==> config.mk <==
export PLATFORM = asap7
export DESIGN_NAME = operand_stack
export DESIGN_NICKNAME = d
export VERILOG_FILES = /design/src/rtl/stack_pkg.sv /design/src/rtl/operand_stack.sv
export SDC_FILE = /design/constraint.sdc
export NUM_CORES = 1
export LEC_CHECK = 0
export ABC_AREA = 1
export BUFFER_PORTS_ARGS = -buffer_cell BUFx2_ASAP7_75t_R
export CORE_UTILIZATION = 60
export CORNER = TC
export CTS_CLUSTER_SIZE = 10
export DETAILED_ROUTE_END_ITERATION = 7
export GPL_TIMING_DRIVEN = 0
export PLACE_DENSITY = 0.79
export SLEW_MARGIN = 20
export SYNTH_ARGS = -nofsm -noshare
export SYNTH_HDL_FRONTEND = slang
export SYNTH_SLANG_ARGS = --single-unit
==> constraint.sdc <==
# times in ps, capacitances in fF
create_clock -name clk -period 750 [get_ports clk]
set_clock_uncertainty 15 [all_clocks]
set_input_delay 150 -clock clk [delete_from_list [all_inputs] [get_ports clk]]
set_output_delay 150 -clock clk [all_outputs]
set_load 1 [all_outputs]
==> src/rtl/stack_pkg.sv <==
`default_nettype none
// ============================================================================
//  Package : stack_pkg
//  Shared definitions for the stack machine: stack_op encodings and the
//  default datapath width.
//  Revision: 1.0
// ============================================================================
package stack_pkg;

  // Datapath width shared with the ALU
  localparam int STACK_REG_BITS = 32;

  // Width of the stack_op field
  localparam int OP_BITS = 3;

  // stack_op encodings
  localparam logic [OP_BITS-1:0] OP_NOP   = 3'b000;
  localparam logic [OP_BITS-1:0] OP_PUSH  = 3'b001;
  localparam logic [OP_BITS-1:0] OP_POP   = 3'b010;
  localparam logic [OP_BITS-1:0] OP_BINOP = 3'b011;
  localparam logic [OP_BITS-1:0] OP_UNOP  = 3'b100;
  localparam logic [OP_BITS-1:0] OP_DUP   = 3'b101;
  localparam logic [OP_BITS-1:0] OP_SWAP  = 3'b110;
  localparam logic [OP_BITS-1:0] OP_CLEAR = 3'b111;

endpackage
`default_nettype wire

==> src/rtl/operand_stack.sv <==
`default_nettype none
// ============================================================================
//  Module  : operand_stack
//  Operand stack feeding the ALU: presents TOS/NOS as operands, writes the
//  ALU result back on the same edge, supports push/pop/dup/swap/clear and
//  keeps a sticky overflow/underflow error flag.
//  Revision: 1.0
// ============================================================================
module operand_stack
  import stack_pkg::*;
#(
  parameter int REG_BITS = STACK_REG_BITS,
  parameter int DEPTH    = 16
) (
  input  logic                         clk,
  input  logic                         reset,
  input  logic [OP_BITS-1:0]           stack_op,
  input  logic [REG_BITS-1:0]          push_data,
  input  logic [REG_BITS-1:0]          alu_result,
  output logic [REG_BITS-1:0]          operand1,
  output logic [REG_BITS-1:0]          operand2,
  output logic [REG_BITS-1:0]          tos,
  output logic [$clog2(DEPTH+1)-1:0]   count,
  output logic                         full,
  output logic                         empty,
  output logic                         err
);

  localparam int CW = $clog2(DEPTH + 1);
  localparam int IW = $clog2(DEPTH);
  localparam logic [CW-1:0] DEPTH_C = CW'(DEPTH);

  // Entry storage; contents beyond count are never observable, so no reset
  logic [REG_BITS-1:0] entry [DEPTH];
  logic [CW-1:0]       count_q;
  logic                err_q;

  // Entry positions relative to the current occupancy
  logic [IW-1:0]       tos_idx;
  logic [IW-1:0]       nos_idx;
  logic [IW-1:0]       push_idx;
  logic                has1;
  logic                has2;
  logic                room;
  logic [REG_BITS-1:0] tos_val;
  logic [REG_BITS-1:0] nos_val;

  // Decoded update controls
  logic                legal;
  logic                clr;
  logic [CW-1:0]       next_count;
  logic                wr_en;
  logic [IW-1:0]       wr_idx;
  logic [REG_BITS-1:0] wr_data;
  logic                sw_en;

  assign tos_idx  = IW'(count_q - CW'(1));
  assign nos_idx  = IW'(count_q - CW'(2));
  assign push_idx = IW'(count_q);
  assign has1     = (count_q != '0);
  assign has2     = (count_q >= CW'(2));
  assign room     = (count_q < DEPTH_C);

  // Read TOS/NOS; an absent entry reads as zero
  always_comb begin
    tos_val = '0;
    nos_val = '0;
    if (has1) tos_val = entry[tos_idx];
    if (has2) nos_val = entry[nos_idx];
  end

  // Legality check and next-state selection for the requested op
  always_comb begin
    legal      = 1'b1;
    clr        = 1'b0;
    next_count = count_q;
    wr_en      = 1'b0;
    wr_idx     = push_idx;
    wr_data    = push_data;
    sw_en      = 1'b0;
    case (stack_op)
      OP_NOP: begin
      end
      OP_PUSH: begin
        if (room) begin
          wr_en      = 1'b1;
          next_count = count_q + CW'(1);
        end else begin
          legal = 1'b0;
        end
      end
      OP_POP: begin
        if (has1) next_count = count_q - CW'(1);
        else      legal      = 1'b0;
      end
      OP_BINOP: begin
        // Result replaces NOS and TOS is dropped
        if (has2) begin
          wr_en      = 1'b1;
          wr_idx     = nos_idx;
          wr_data    = alu_result;
          next_count = count_q - CW'(1);
        end else begin
          legal = 1'b0;
        end
      end
      OP_UNOP: begin
        if (has1) begin
          wr_en   = 1'b1;
          wr_idx  = tos_idx;
          wr_data = alu_result;
        end else begin
          legal = 1'b0;
        end
      end
      OP_DUP: begin
        if (has1 && room) begin
          wr_en      = 1'b1;
          wr_data    = tos_val;
          next_count = count_q + CW'(1);
        end else begin
          legal = 1'b0;
        end
      end
      OP_SWAP: begin
        if (has2) sw_en = 1'b1;
        else      legal = 1'b0;
      end
      OP_CLEAR: begin
        clr        = 1'b1;
        next_count = '0;
      end
      default: begin
      end
    endcase
  end

  // Entry writes; while reset is held count is zero so nothing visible changes
  always_ff @(posedge clk) begin
    if (wr_en) entry[wr_idx] <= wr_data;
    if (sw_en) begin
      entry[tos_idx] <= nos_val;
      entry[nos_idx] <= tos_val;
    end
  end

  // Occupancy and sticky error flag
  always_ff @(posedge clk or posedge reset) begin
    if (reset) begin
      count_q <= '0;
      err_q   <= 1'b0;
    end else begin
      count_q <= next_count;
      if (clr)         err_q <= 1'b0;
      else if (!legal) err_q <= 1'b1;
    end
  end

  assign operand2 = tos_val;
  assign operand1 = (stack_op == OP_UNOP) ? tos_val : nos_val;
  assign tos      = tos_val;
  assign count    = count_q;
  assign full     = (count_q == DEPTH_C);
  assign empty    = (count_q == '0);
  assign err      = err_q;

endmodule
`default_nettype wire

==> out/summary.txt, run 1 <==
Status: finished, final reports clean
Final WL: 24500 um
Post-synthesis cell count: 5036
Multi-input logic area: 378 sq um
Clock sink count: 518
Adder-Cell Fraction of Synth Area: 0%
Average routed wire per standard cell: 4.37 um
Final ANT Viol Nets: 0
CP Launch Type: flop
GRT overflow: 0
CTS root buf: BUFx8
Crit share post-route: 99.9%
H-tree depth: 2
Die X: 33.4 um
Largest net degree at the start of global routing: 15
N_diodes: 0
Final GP Congestion: 0.743
Unrepaired setup endpoints after global routing: yes
P per Cell Area: 12400 nW/um^2
Full die area: 1120 sq um
Die Height: 33.4 um
Fin. Hold Viols: 0
Type of the most critical hold path: in2async
#FFs+latches synth: 518
Final period demand of the worst path: 749 ps
Number of global-route vias before repair: 44100
Area fraction in compound gates after synthesis: 40.9%
Syn. warnings: 1
Final TNS setup: 0 ps
Max cap viols: 0
Synthesis-to-layout area growth: 7.45%
Asr flop ratio synth: 1.16%
Vias: 54000
Core area: 983 sq um
Starting Density: 60.3%
Worst endpoint required time: 585 ps
Row cnt: 116
CTS tree: done
Share of cells above drive strength 1: 18.2%
Tot GR Track Use: 25.3%
Post-synthesis xor/xnor area fraction: 0.108%
Mapped Avg Cell Area: 0.118 sq um
Type of the worst setup path: reg2out
Post-synth cell types: 34
Vias per cell: 9.64
Worst-Skew Late Latency: 113 ps
Max_slew headroom: 42.3%
Synthesized area: 593 sq um
Max-slew violations: 0
DRT Pass-1 Iters: 6
DP Worst Slack: -22.2 ps
F_max: 1330 MHz
Fillers: 5392
CP arrival: 584 ps
Detailed placer's ending HPWL: 17200 um
Port bufs: 169
Endpoint class of the critical path: primary output
Max clock buf depth: 3
Total CTS buffers: 57
Wire length of the first global-routing pass: 32000 um
DRC errors left: 0
Setup ws final: 0.755 ps
Iter 0 DRT Violations: 1244
Predominant post-synthesis flop cell: DFFHQNx1
CP max FO: 10
Largest family of logic cells by synthesized area: compound AO/OA/AOI/OAI gates
Reg area: 152 sq um
Leak pwr: 547 nW
Worst-Margin Slew: 185 ps
Num ports: 173
Simple-gate share of the synthesized area: 22.6%
Final #Nets: 5375
Clk pin slew, worst setup/hold paths: 13 ps
Final setup violation count: 0
Worst vdd ir: 0.00641 V
Hold-fix buffer count after cts: 0
Share of the yosys chip area belonging to registers: 25.6%
==> synth_stat cells, types with 10 or more instances <==
cell | count | area [sq um]
BUFx2 | 291 | 21.2
BUFx3 | 135 | 11.8
BUFx4f | 10 | 1.17
NOR2x1 | 580 | 50.7
OA22x2 | 16 | 2.33
AOI211x1 | 19 | 3.32
AND2x2 | 74 | 6.47
NAND2x1 | 583 | 51.0
OAI22x1 | 23 | 3.35
NOR3x1 | 34 | 5.45
NOR2x2 | 26 | 3.79
AOI21x1 | 555 | 64.7
AO22x1 | 251 | 32.9
AOI22x1 | 293 | 42.7
OR2x2 | 14 | 1.22
DFFHQNx1 | 512 | 149
OAI21x1 | 658 | 76.7
AND3x1 | 50 | 4.37
OA21x2 | 61 | 6.23
NAND3x1 | 55 | 8.82
INVx1 | 623 | 27.3
INVx2 | 22 | 1.28
AO21x1 | 105 | 9.19
==> per-layer routing <==
layer / global-route usage (%) / routed length [um] / up-vias
M4: 18.2 / 5720 / 1497
M1: - / - / 17300
M6: 1.43 / 291 / 18
M3: 46.3 / 10400 / 7061
M5: 10.4 / 1770 / 197
M2: 49.4 / 6180 / 27900
M7: 0.628 / 71 / -
==> state kept, by name, indices dropped and copies added, names as in the netlist <==
| signal | count |
|---|---|
| count | 5 |
| entry | 512 |
| err | 1 |
==> critical path, cell delays in order (launching register included) <==
cell,delay [ps]
DFFASRHQNx1,75
INVx2,34
NAND2x1,30
AND2x2,55
NOR2x1,49
INVx2,42
BUFx2,62
OA21x2,42
AO21x1,23
OAI21x1,14
BUFx2,26
==> power by group <==
| group | total [W] | internal [W] | switching [W] |
|---|---|---|---|
| Combinational | 0.00546 | 0.00166 | 0.00380 |
| Clock | 0.000881 | 0.000520 | 0.000362 |
| Sequential | 0.00158 | 0.00146 | 0.000124 |
==> stage by stage <==
stage	power [W]	utilization [%]	cell area (sq um)	hold slack (ps)	cells
floorplan	0.00545	-	593	41.2	5041
global placement	0.00663	62.5	614	44.2	5501
detailed placement	0.00667	62.5	614	44.1	5501
CTS	0.00762	64.6	635	30.1	5586
global route	0.00797	64.8	637	29.9	5601
finish	0.00792	64.8	637	34.5	5601
==> area by class of cell <==
type | count | share of cell area, %
plain buffers | 446 | 5.67
clock buffers | 62 | 2.90
clock inverters | 1 | 0.0229
inverters | 645 | 4.52
multi-input cells | 3426 | 59.3
flip-flops and latches | 518 | 23.8
well taps | 291 | 1.33
tie cells | 6 | 0.0412
repair buffers | 206 | 2.46
==> worst paths after layout <==
check                                     start                     end  slack, ps  depth (start not counted)
min reg2reg                     err$_DFFE_PP0P_         err$_DFFE_PP0P_         44                          1
min                                       reset    count[2]$_DFFE_PP0P_         34                          2
max in group asynchronous                 reset    count[1]$_DFFE_PP0P_        663                          2
max reg2reg                count[2]$_DFFE_PP0P_  entry[8][19]$_DFFE_PP_        110                         11
min in group clk                err$_DFFE_PP0P_         err$_DFFE_PP0P_         44                          1
max                        count[2]$_DFFE_PP0P_            operand1[25]        0.8                         10
==> cell families after synthesis <==
group,count (synthesis)
xor gates and xnor gates,4
and+or+nand+nor,1434
other,1
buffers and inverters,1091
DFF,518
AOI/OAI and AO/OA,1988
==> what timing repair did <==
action | 4_1_cts | 5_1_grt
setup buffers | 22 | 15
setup endpoints to repair | 66 | 54
gates resized for setup | 30 | 26
pin swaps | 15 | 5
gates cloned | 0 | 0
==> layout by cell type (no fill, tap or decap), types with 9 or more instances in the layout <==
cell type,synthesis,routed
AND2x2,74,74
AOI21x1,555,555
NAND2x2,9,11
NOR2x1,580,578
INVx2,22,38
NAND3x1,55,55
NOR2x2,26,28
BUFx16f,0,54
AOI22x1,293,293
BUFx6f,5,9
OAI21x1,658,658
NOR3x1,34,34
DFFHQNx1,512,512
OAI22x1,23,23
OA22x2,16,16
OA21x2,61,61
OR2x2,14,14
INVx1,623,605
AO22x1,251,251
BUFx2,291,443
BUFx4f,10,20
BUFx3,135,178
AO21x1,105,105
AND3x1,50,50
NAND2x1,583,581
AOI211x1,19,19
(Power assumes the default switching activity.)
==> run 2, diff against run 1 <==
--- a/config.mk
+++ b/config.mk
@@ -7,12 +7,13 @@
 export LEC_CHECK = 0
 export ABC_AREA = 1
 export BUFFER_PORTS_ARGS = -buffer_cell BUFx2_ASAP7_75t_R
+export CAP_MARGIN = 20
 export CORE_UTILIZATION = 60
 export CORNER = TC
 export CTS_CLUSTER_SIZE = 10
 export DETAILED_ROUTE_END_ITERATION = 7
 export GPL_TIMING_DRIVEN = 0
-export PLACE_DENSITY = 0.79
+export PLACE_DENSITY = 0.8
 export SLEW_MARGIN = 20
 export SYNTH_ARGS = -nofsm -noshare
 export SYNTH_HDL_FRONTEND = slang
==> out/summary.txt, run 2 (synthesis gave the netlist of run 1 again) <==
Port bufs: 169 (unchanged)
Vias: 53700 (-0.65%)
Worst-Margin Slew: 182 ps (-2.25 ps)
Final Util: 64.8% (about the same)
Final period demand of the worst path: 763 ps (+13.7 ps)
Worst vdd ir: 0.00668 V (+4.3%)
Most frequent cells in the layout: OAI21x1, INVx1, NAND2x1, NOR2x1, AOI21x1
Synthesis-to-layout area growth: 7.40% (about the same)
Final instance area: 637 sq um (about the same)
Type of the most critical hold path: in2async
Fillers: 5385 (-0.13%)
CP top delay family: buffers and inverters
Wire length of the first global-routing pass: 32200 um (+0.38%)
Crit path largest cell delay: 76 ps (about the same)
Iter 0 DRT Violations: 1174 (-5.6%)
Max cap viols: 0 (unchanged)
Type of the worst setup path: reg2out
CP Launch Point: count[2]$_DFFE_PP0P_
Share of cells above drive strength 1: 18.1% (-0.11 points)
Clock sink count: 518 (unchanged)
Worst R2R Path Depth: 11 (unchanged)
Final #Nets: 5373 (-0.037%)
Failing checks: setup timing
Average routed wire per standard cell: 4.36 um (-0.21%)
Hold-fix buffer count after cts: 0 (unchanged)
Die Height: 33.4 um (unchanged)
Max reg flops: 512 (unchanged)
Worst path bufs/invs: 4 (unchanged)
P per Cell Area: 12400 nW/um^2 (-0.24%)
F_max: 1310 MHz (-1.8%)
CP Cell Sequence: INVx2 > NAND2x1 > AND2x2 > NOR2x1 > INVx2 > BUFx2 > OA21x2 > AO21x1 > OAI21x1 > BUFx2
Leak pwr: 546 nW (about the same)
Max_slew headroom: 43.0% (+0.70 points)
R2r setup slk: 100 ps (-11 ps)
N_diodes: 0 (unchanged)
M3 wire length: 10300 um (-1.3%)
Final ANT Viol Nets: 0 (unchanged)
Slowest CP cell: DFFASRHQNx1
Status: finished with violations
Total design power: 0.00790 W (-0.29%)
Commonest non-fill, non-tap cell in the layout: OAI21x1
Vias per cell: 9.58 (-0.61%)
Sw frac: 54.0% (-0.060 points)
Multi-input logic area: 378 sq um (about the same)
Tot GR Track Use: 25.3% (+0.031 points)
Row cnt: 116 (unchanged)
DRT Pass-1 Iters: 6 (unchanged)
Final setup violation count: 11 (+11)
Final WL: 24400 um (-0.25%)
Clk pwr share: 11.1% (about the same)
CP arrival: 598 ps (+14 ps)
Worst-Skew Late Latency: 115 ps (+2 ps)
Final GP Congestion: 0.739 (-0.58%)
Setup ws final: -13.0 ps (-13.7 ps)
CP Launch Type: flop
Sequential fraction of design power: 20.0% (about the same)
Starting Density: 60.3% (unchanged)
Clk pin slew, worst setup/hold paths: 14 ps (about the same)
Full die area: 1120 sq um (unchanged)
Placed cell count: 5501 (unchanged)
Fin. Hold Viols: 0 (unchanged)
Number of global-route vias before repair: 44400 (+0.61%)
H-tree depth: 2 (unchanged)
Total CTS buffers: 57 (unchanged)
Reg area: 152 sq um (unchanged)
FF-to-FF End: entry[8][2]$_DFFE_PP_
Max clock buf depth: 3 (unchanged)
Placed cell area: 614 sq um (unchanged)
Critical R2R Launch: count[2]$_DFFE_PP0P_
M2 Wirelength: 6040 um (-2.3%)
Cell internal pwr: 0.00363 W (-0.16%)
Detailed placer's ending HPWL: 17100 um (-0.37%)
Max-slew violations: 0 (unchanged)
Post-Layout Cell Count: 5599 (-0.036%)
Die X: 33.4 um (unchanged)
Num ports: 173 (unchanged)
Core area: 983 sq um (unchanged)
CP max FO: 10 (unchanged)
Routed wl M4: 5680 um (-0.66%)
Crit share post-route: 102% (+1.8 points)
Net Sw Power: 0.00427 W (-0.40%)
CTS tree: done
GRT overflow: 0 (unchanged)
DRC errors left: 0 (unchanged)
Unrepaired setup endpoints after global routing: yes
Logic pwr share: 68.8% (about the same)
Biggest register: entry
CTS root buf: BUFx8
Endpoint class of the critical path: primary output
Worst endpoint required time: 585 ps (about the same)
Largest net degree at the start of global routing: 15 (unchanged)
DP Worst Slack: -31.7 ps (-9.51 ps)
[run 2: cell types whose count changed in the layout (fill, tap and decap cells not counted), sizes merged]
cell,change
BUF,-2
[run 2: how the worst max path moves through the flow]
stage | depth (start not counted) | slack (ps) | endpoint
floorplan | 10 | 166 | operand1[19]
global placement | 11 | -28 | operand1[13]
detailed placement | 11 | -32 | operand1[13]
CTS | 11 | -11 | tos[1]
global route | 14 | -1 | operand1[20]
finish | 10 | -13 | operand1[25]
[run 2: stage by stage]
step | hold slack, ps | setup TNS (ps)
after floorplan | 41.2 | 0
after global placement | 43.4 | -421
after detailed placement | 44.2 | -494
after CTS | 27.8 | -21.3
after global routing | 28.5 | -2.36
final | 28.4 | -89.3
[run 2: cell type report]
type                    count  area share (%)
plain buffers             445            5.66
clock buffers              62            2.90
clock inverters             1          0.0229
inverters                 645            4.52
multi-input cells        3426            59.3
flip-flops and latches    518            23.8
well taps                 291            1.33
tie cells                   6          0.0412
repair buffers            205            2.44
[run 2: timing repair]
action	in CTS	in global routing
setup buffers	25	11
resized for setup	25	27
pin swaps	17	5
endpoints found under the setup margin	69	46
[run 2: per-layer routing]
layer / vias to the layer above / track usage, % / part of all wire, %
M1: 17300 / - / -
M2: 27600 / 48.1 / 25
M3: 6897 / 45.7 / 42
M4: 1565 / 19.1 / 23
M5: 239 / 11.8 / 8.1
M6: 25 / 1.84 / 1.4
M7: - / 0.414 / 0.22
[run 2: power groups by stage]
stage                     logic (W)  registers [W]  clock network (W)
after floorplan             0.00386        0.00159                  0
after global placement      0.00502        0.00160                  0
after detailed placement    0.00506        0.00161                  0
after CTS                   0.00519        0.00158           0.000862
after global routing        0.00547        0.00160           0.000890
final                       0.00544        0.00158           0.000880
==> run 3, diff against run 2 <==
--- a/config.mk
+++ b/config.mk
@@ -5,12 +5,12 @@
 export SDC_FILE = /design/constraint.sdc
 export NUM_CORES = 1
 export LEC_CHECK = 0
-export ABC_AREA = 1
 export BUFFER_PORTS_ARGS = -buffer_cell BUFx2_ASAP7_75t_R
 export CAP_MARGIN = 20
+export CORE_ASPECT_RATIO = 0.6
 export CORE_UTILIZATION = 60
 export CORNER = TC
-export CTS_CLUSTER_SIZE = 10
+export CTS_CLUSTER_SIZE = 40
 export DETAILED_ROUTE_END_ITERATION = 7
 export GPL_TIMING_DRIVEN = 0
 export PLACE_DENSITY = 0.8
==> out/summary.txt, run 3 <==
Synth top cells by count: INVx1, OA211x2, DFFHQNx1
Num ports: 173 (unchanged)
Final GP Congestion: 0.810 (+9.6%)
Total CTS buffers: 27 (-53%)
Final #Nets: 4416 (-18%)
F_max: 1310 MHz (+0.29%)
Hold-fix buffer count after cts: 0 (unchanged)
Vias: 50800 (-5.3%)
DRT Pass-1 Iters: 8 (+2)
Clk pin slew, worst setup/hold paths: 22 ps (+8 ps)
CTS root buf: BUFx8
Die Height: 24.2 um (-27%)
N_diodes: 0 (unchanged)
Row cnt: 82 (-29%)
Largest net degree at the start of global routing: 28 (+13)
Tot GR Track Use: 27.1% (+1.7 points)
Worst-Margin Slew: 111 ps (-71.6 ps)
Type of the worst setup path: reg2out
Worst endpoint required time: 585 ps (about the same)
Synth top area share: 30.2% (+5.0 points)
Average routed wire per standard cell: 4.93 um (+13%)
Number of global-route vias before repair: 39100 (-12%)
Vias per cell: 11.1 (+16%)
Share of cells above drive strength 1: 39.1% (+21 points)
Final TNS setup: -86.2 ps (+3.06 ps)
Starting Density: 60.4% (about the same)
Synthesized area: 495 sq um (-17%)
CP Launch Type: flop
Synth area leader: DFFHQNx1
Share of the yosys chip area belonging to registers: 30.6% (+5.1 points)
Fin. Hold Viols: 0 (unchanged)
Synthesis-to-layout area growth: 6.30%
Commonest non-fill, non-tap cell in the layout: BUFx2
Final WL: 22500 um (-7.6%)
Core area: 820 sq um (-17%)
CP Cell Sequence: BUFx3 > INVx2 > BUFx2 > BUFx2 > OA211x2 > OR3x1 > AND3x1 > AO21x1 > BUFx3 > BUFx2 > BUFx2
Mapped Avg Cell Area: 0.119 sq um (+1.2%)
Max clock buf depth: 3 (unchanged)
Most common cell in the netlist: INVx1
Max-slew violations: 0 (unchanged)
Final period demand of the worst path: 761 ps (-2.18 ps)
Die X: 39.1 um (+17%)
CTS tree: done
Max reg flops: 512 (unchanged)
Unrepaired setup endpoints after global routing: yes
Status: finished with violations
Endpoint class of the critical path: primary output
Detailed placer's ending HPWL: 17400 um (+1.6%)
Worst path bufs/invs: 7 (+3)
Biggest register: entry
CP max FO: 11 (+1)
Most frequent cells in the layout: BUFx2, INVx1, OA211x2, DFFHQNx1, NAND2x1
Final Util: 64.2% (-0.65 points)
Clock sink count: 518 (unchanged)
CP top delay family: buffers and inverters
Max cap viols: 0 (unchanged)
Slowest CP cell: DFFASRHQNx1
Crit share post-route: 101% (-0.29 points)
GRT overflow: 0 (unchanged)
CP arrival: 596 ps (-2 ps)
#FFs+latches synth: 518 (unchanged)
Asr flop ratio synth: 1.16% (unchanged)
Iter 0 DRT Violations: 2483 (+110%)
Setup ws final: -10.8 ps (+2.18 ps)
DRC errors left: 0 (unchanged)
DP Worst Slack: 78.5 ps (+110 ps)
Wire length of the first global-routing pass: 29200 um (-9.3%)
Port bufs: 172 (+1.8%)
Final setup violation count: 16 (+5)
Post-synthesis cell count: 4154 (-18%)
Final ANT Viol Nets: 0 (unchanged)
Worst-Skew Late Latency: 108 ps (-7 ps)
Full die area: 948 sq um (-15%)
Post-synth cell types: 44 (+29%)
Syn. warnings: 1 (unchanged)
Most used cell, CP: BUFx2
Max_slew headroom: 65.4% (+22 points)
Hold_ws: 31.6 ps (+3.19 ps)
R2r setup slk: 162 ps (+62 ps)
Crit path largest cell delay: 76 ps (about the same)
Synth area leaders: DFFHQNx1, OA211x2, AO22x1, AO221x1, NAND2x1
Predominant post-synthesis flop cell: DFFHQNx1
H-tree depth: 1 (-1)
Type of the most critical hold path: in2async
Failing checks: setup timing
[run 3: cell count changes after synthesis, moves of 255 or more]
cell	before	now
OAI21x1	658	4
AOI22x1	293	2
OA211x2	0	513
NOR2x1	580	51
AOI21x1	555	10
AO21x1	105	360
[run 3: routing by layer]
metal | routed length (um) | vias up | global-route usage, % | share of wire (%)
M7 | 8 | - | 0 | 0.036
M5 | 996 | 636 | 5.27 | 4.4
M6 | 1150 | 16 | 7.79 | 5.1
M4 | 6900 | 1710 | 30.9 | 31
M1 | - | 15400 | - | -
M2 | 5650 | 24800 | 55.6 | 25
M3 | 7820 | 8245 | 40.1 | 35
[run 3: stage by stage]
| stage | cell area [sq um] | cells |
|---|---|---|
| 2_1_floorplan | 495 | 4159 |
| 3_3_place_gp | 514 | 4537 |
| 6_report | 526 | 4573 |
| 3_5_place_dp | 514 | 4537 |
| 5_1_grt | 526 | 4573 |
| 4_1_cts | 527 | 4588 |
[run 3: worst paths after layout]
path / startpoint / to / cells past startpoint
worst max-delay path: count[0]$_DFFE_PP0P_ / tos[19] / 11
worst min-delay path: reset / count[4]$_DFFE_PP0P_ / 2
worst max register to register: count[0]$_DFFE_PP0P_ / entry[8][31]$_DFFE_PP_ / 11
worst min register to register: entry[9][9]$_DFFE_PP_ / entry[9][9]$_DFFE_PP_ / 2
max in group asynchronous: reset / count[0]$_DFFE_PP0P_ / 2
min in group clk: entry[9][9]$_DFFE_PP_ / entry[9][9]$_DFFE_PP_ / 2
[run 3: cell type report]
type / count / area (sq um)
Inverter: 528 / 23.1
Tie cell: 6 / 0.262
Timing Repair Buffer: 174 / 12.7
Multi-Input combinational cell: 2610 / 283
Fill cell: 4485 / 294
Buffer: 482 / 36.9
Tap cell: 206 / 6.01
Clock inverter: 9 / 1.31
Clock buffer: 40 / 11.3
Sequential cell: 518 / 152
[run 3: what timing repair did]
item	4_1_cts	5_1_grt
setup endpoints to repair	42	41
endpoints found under the hold margin	0	0
setup buffers	2	0
resized for setup	20	27
[run 3: cell families (layout without fill, tap and decap cells)]
group | count (synthesis) | count (layout) | share of synthesized area, %
AOI/OAI and AO/OA | 1666 | 1666 | 40.0
buffers and inverters | 1025 | 1233 | 12.2
and+or+nand+nor | 937 | 937 | 16.9
DFF | 518 | 518 | 30.6
xor gates and xnor gates | 7 | 7 | 0.227
other | 1 | 6 | 0.00884
[run 3: worst register-to-register path, stage by stage (launching register included)]
cell	delay (ps)
DFFASRHQNx1	78
BUFx3	32
INVx2	22
BUFx2	46
BUFx2	54
NAND2x1	46
OA222x2	51
OR3x1	41
AO32x1	37
AOI21x1	45
BUFx2	58
AO221x1	46
Power of run 3 is not shown: default switching activity piles up to over one toggle a cycle in this logic, so the estimate is an artifact.
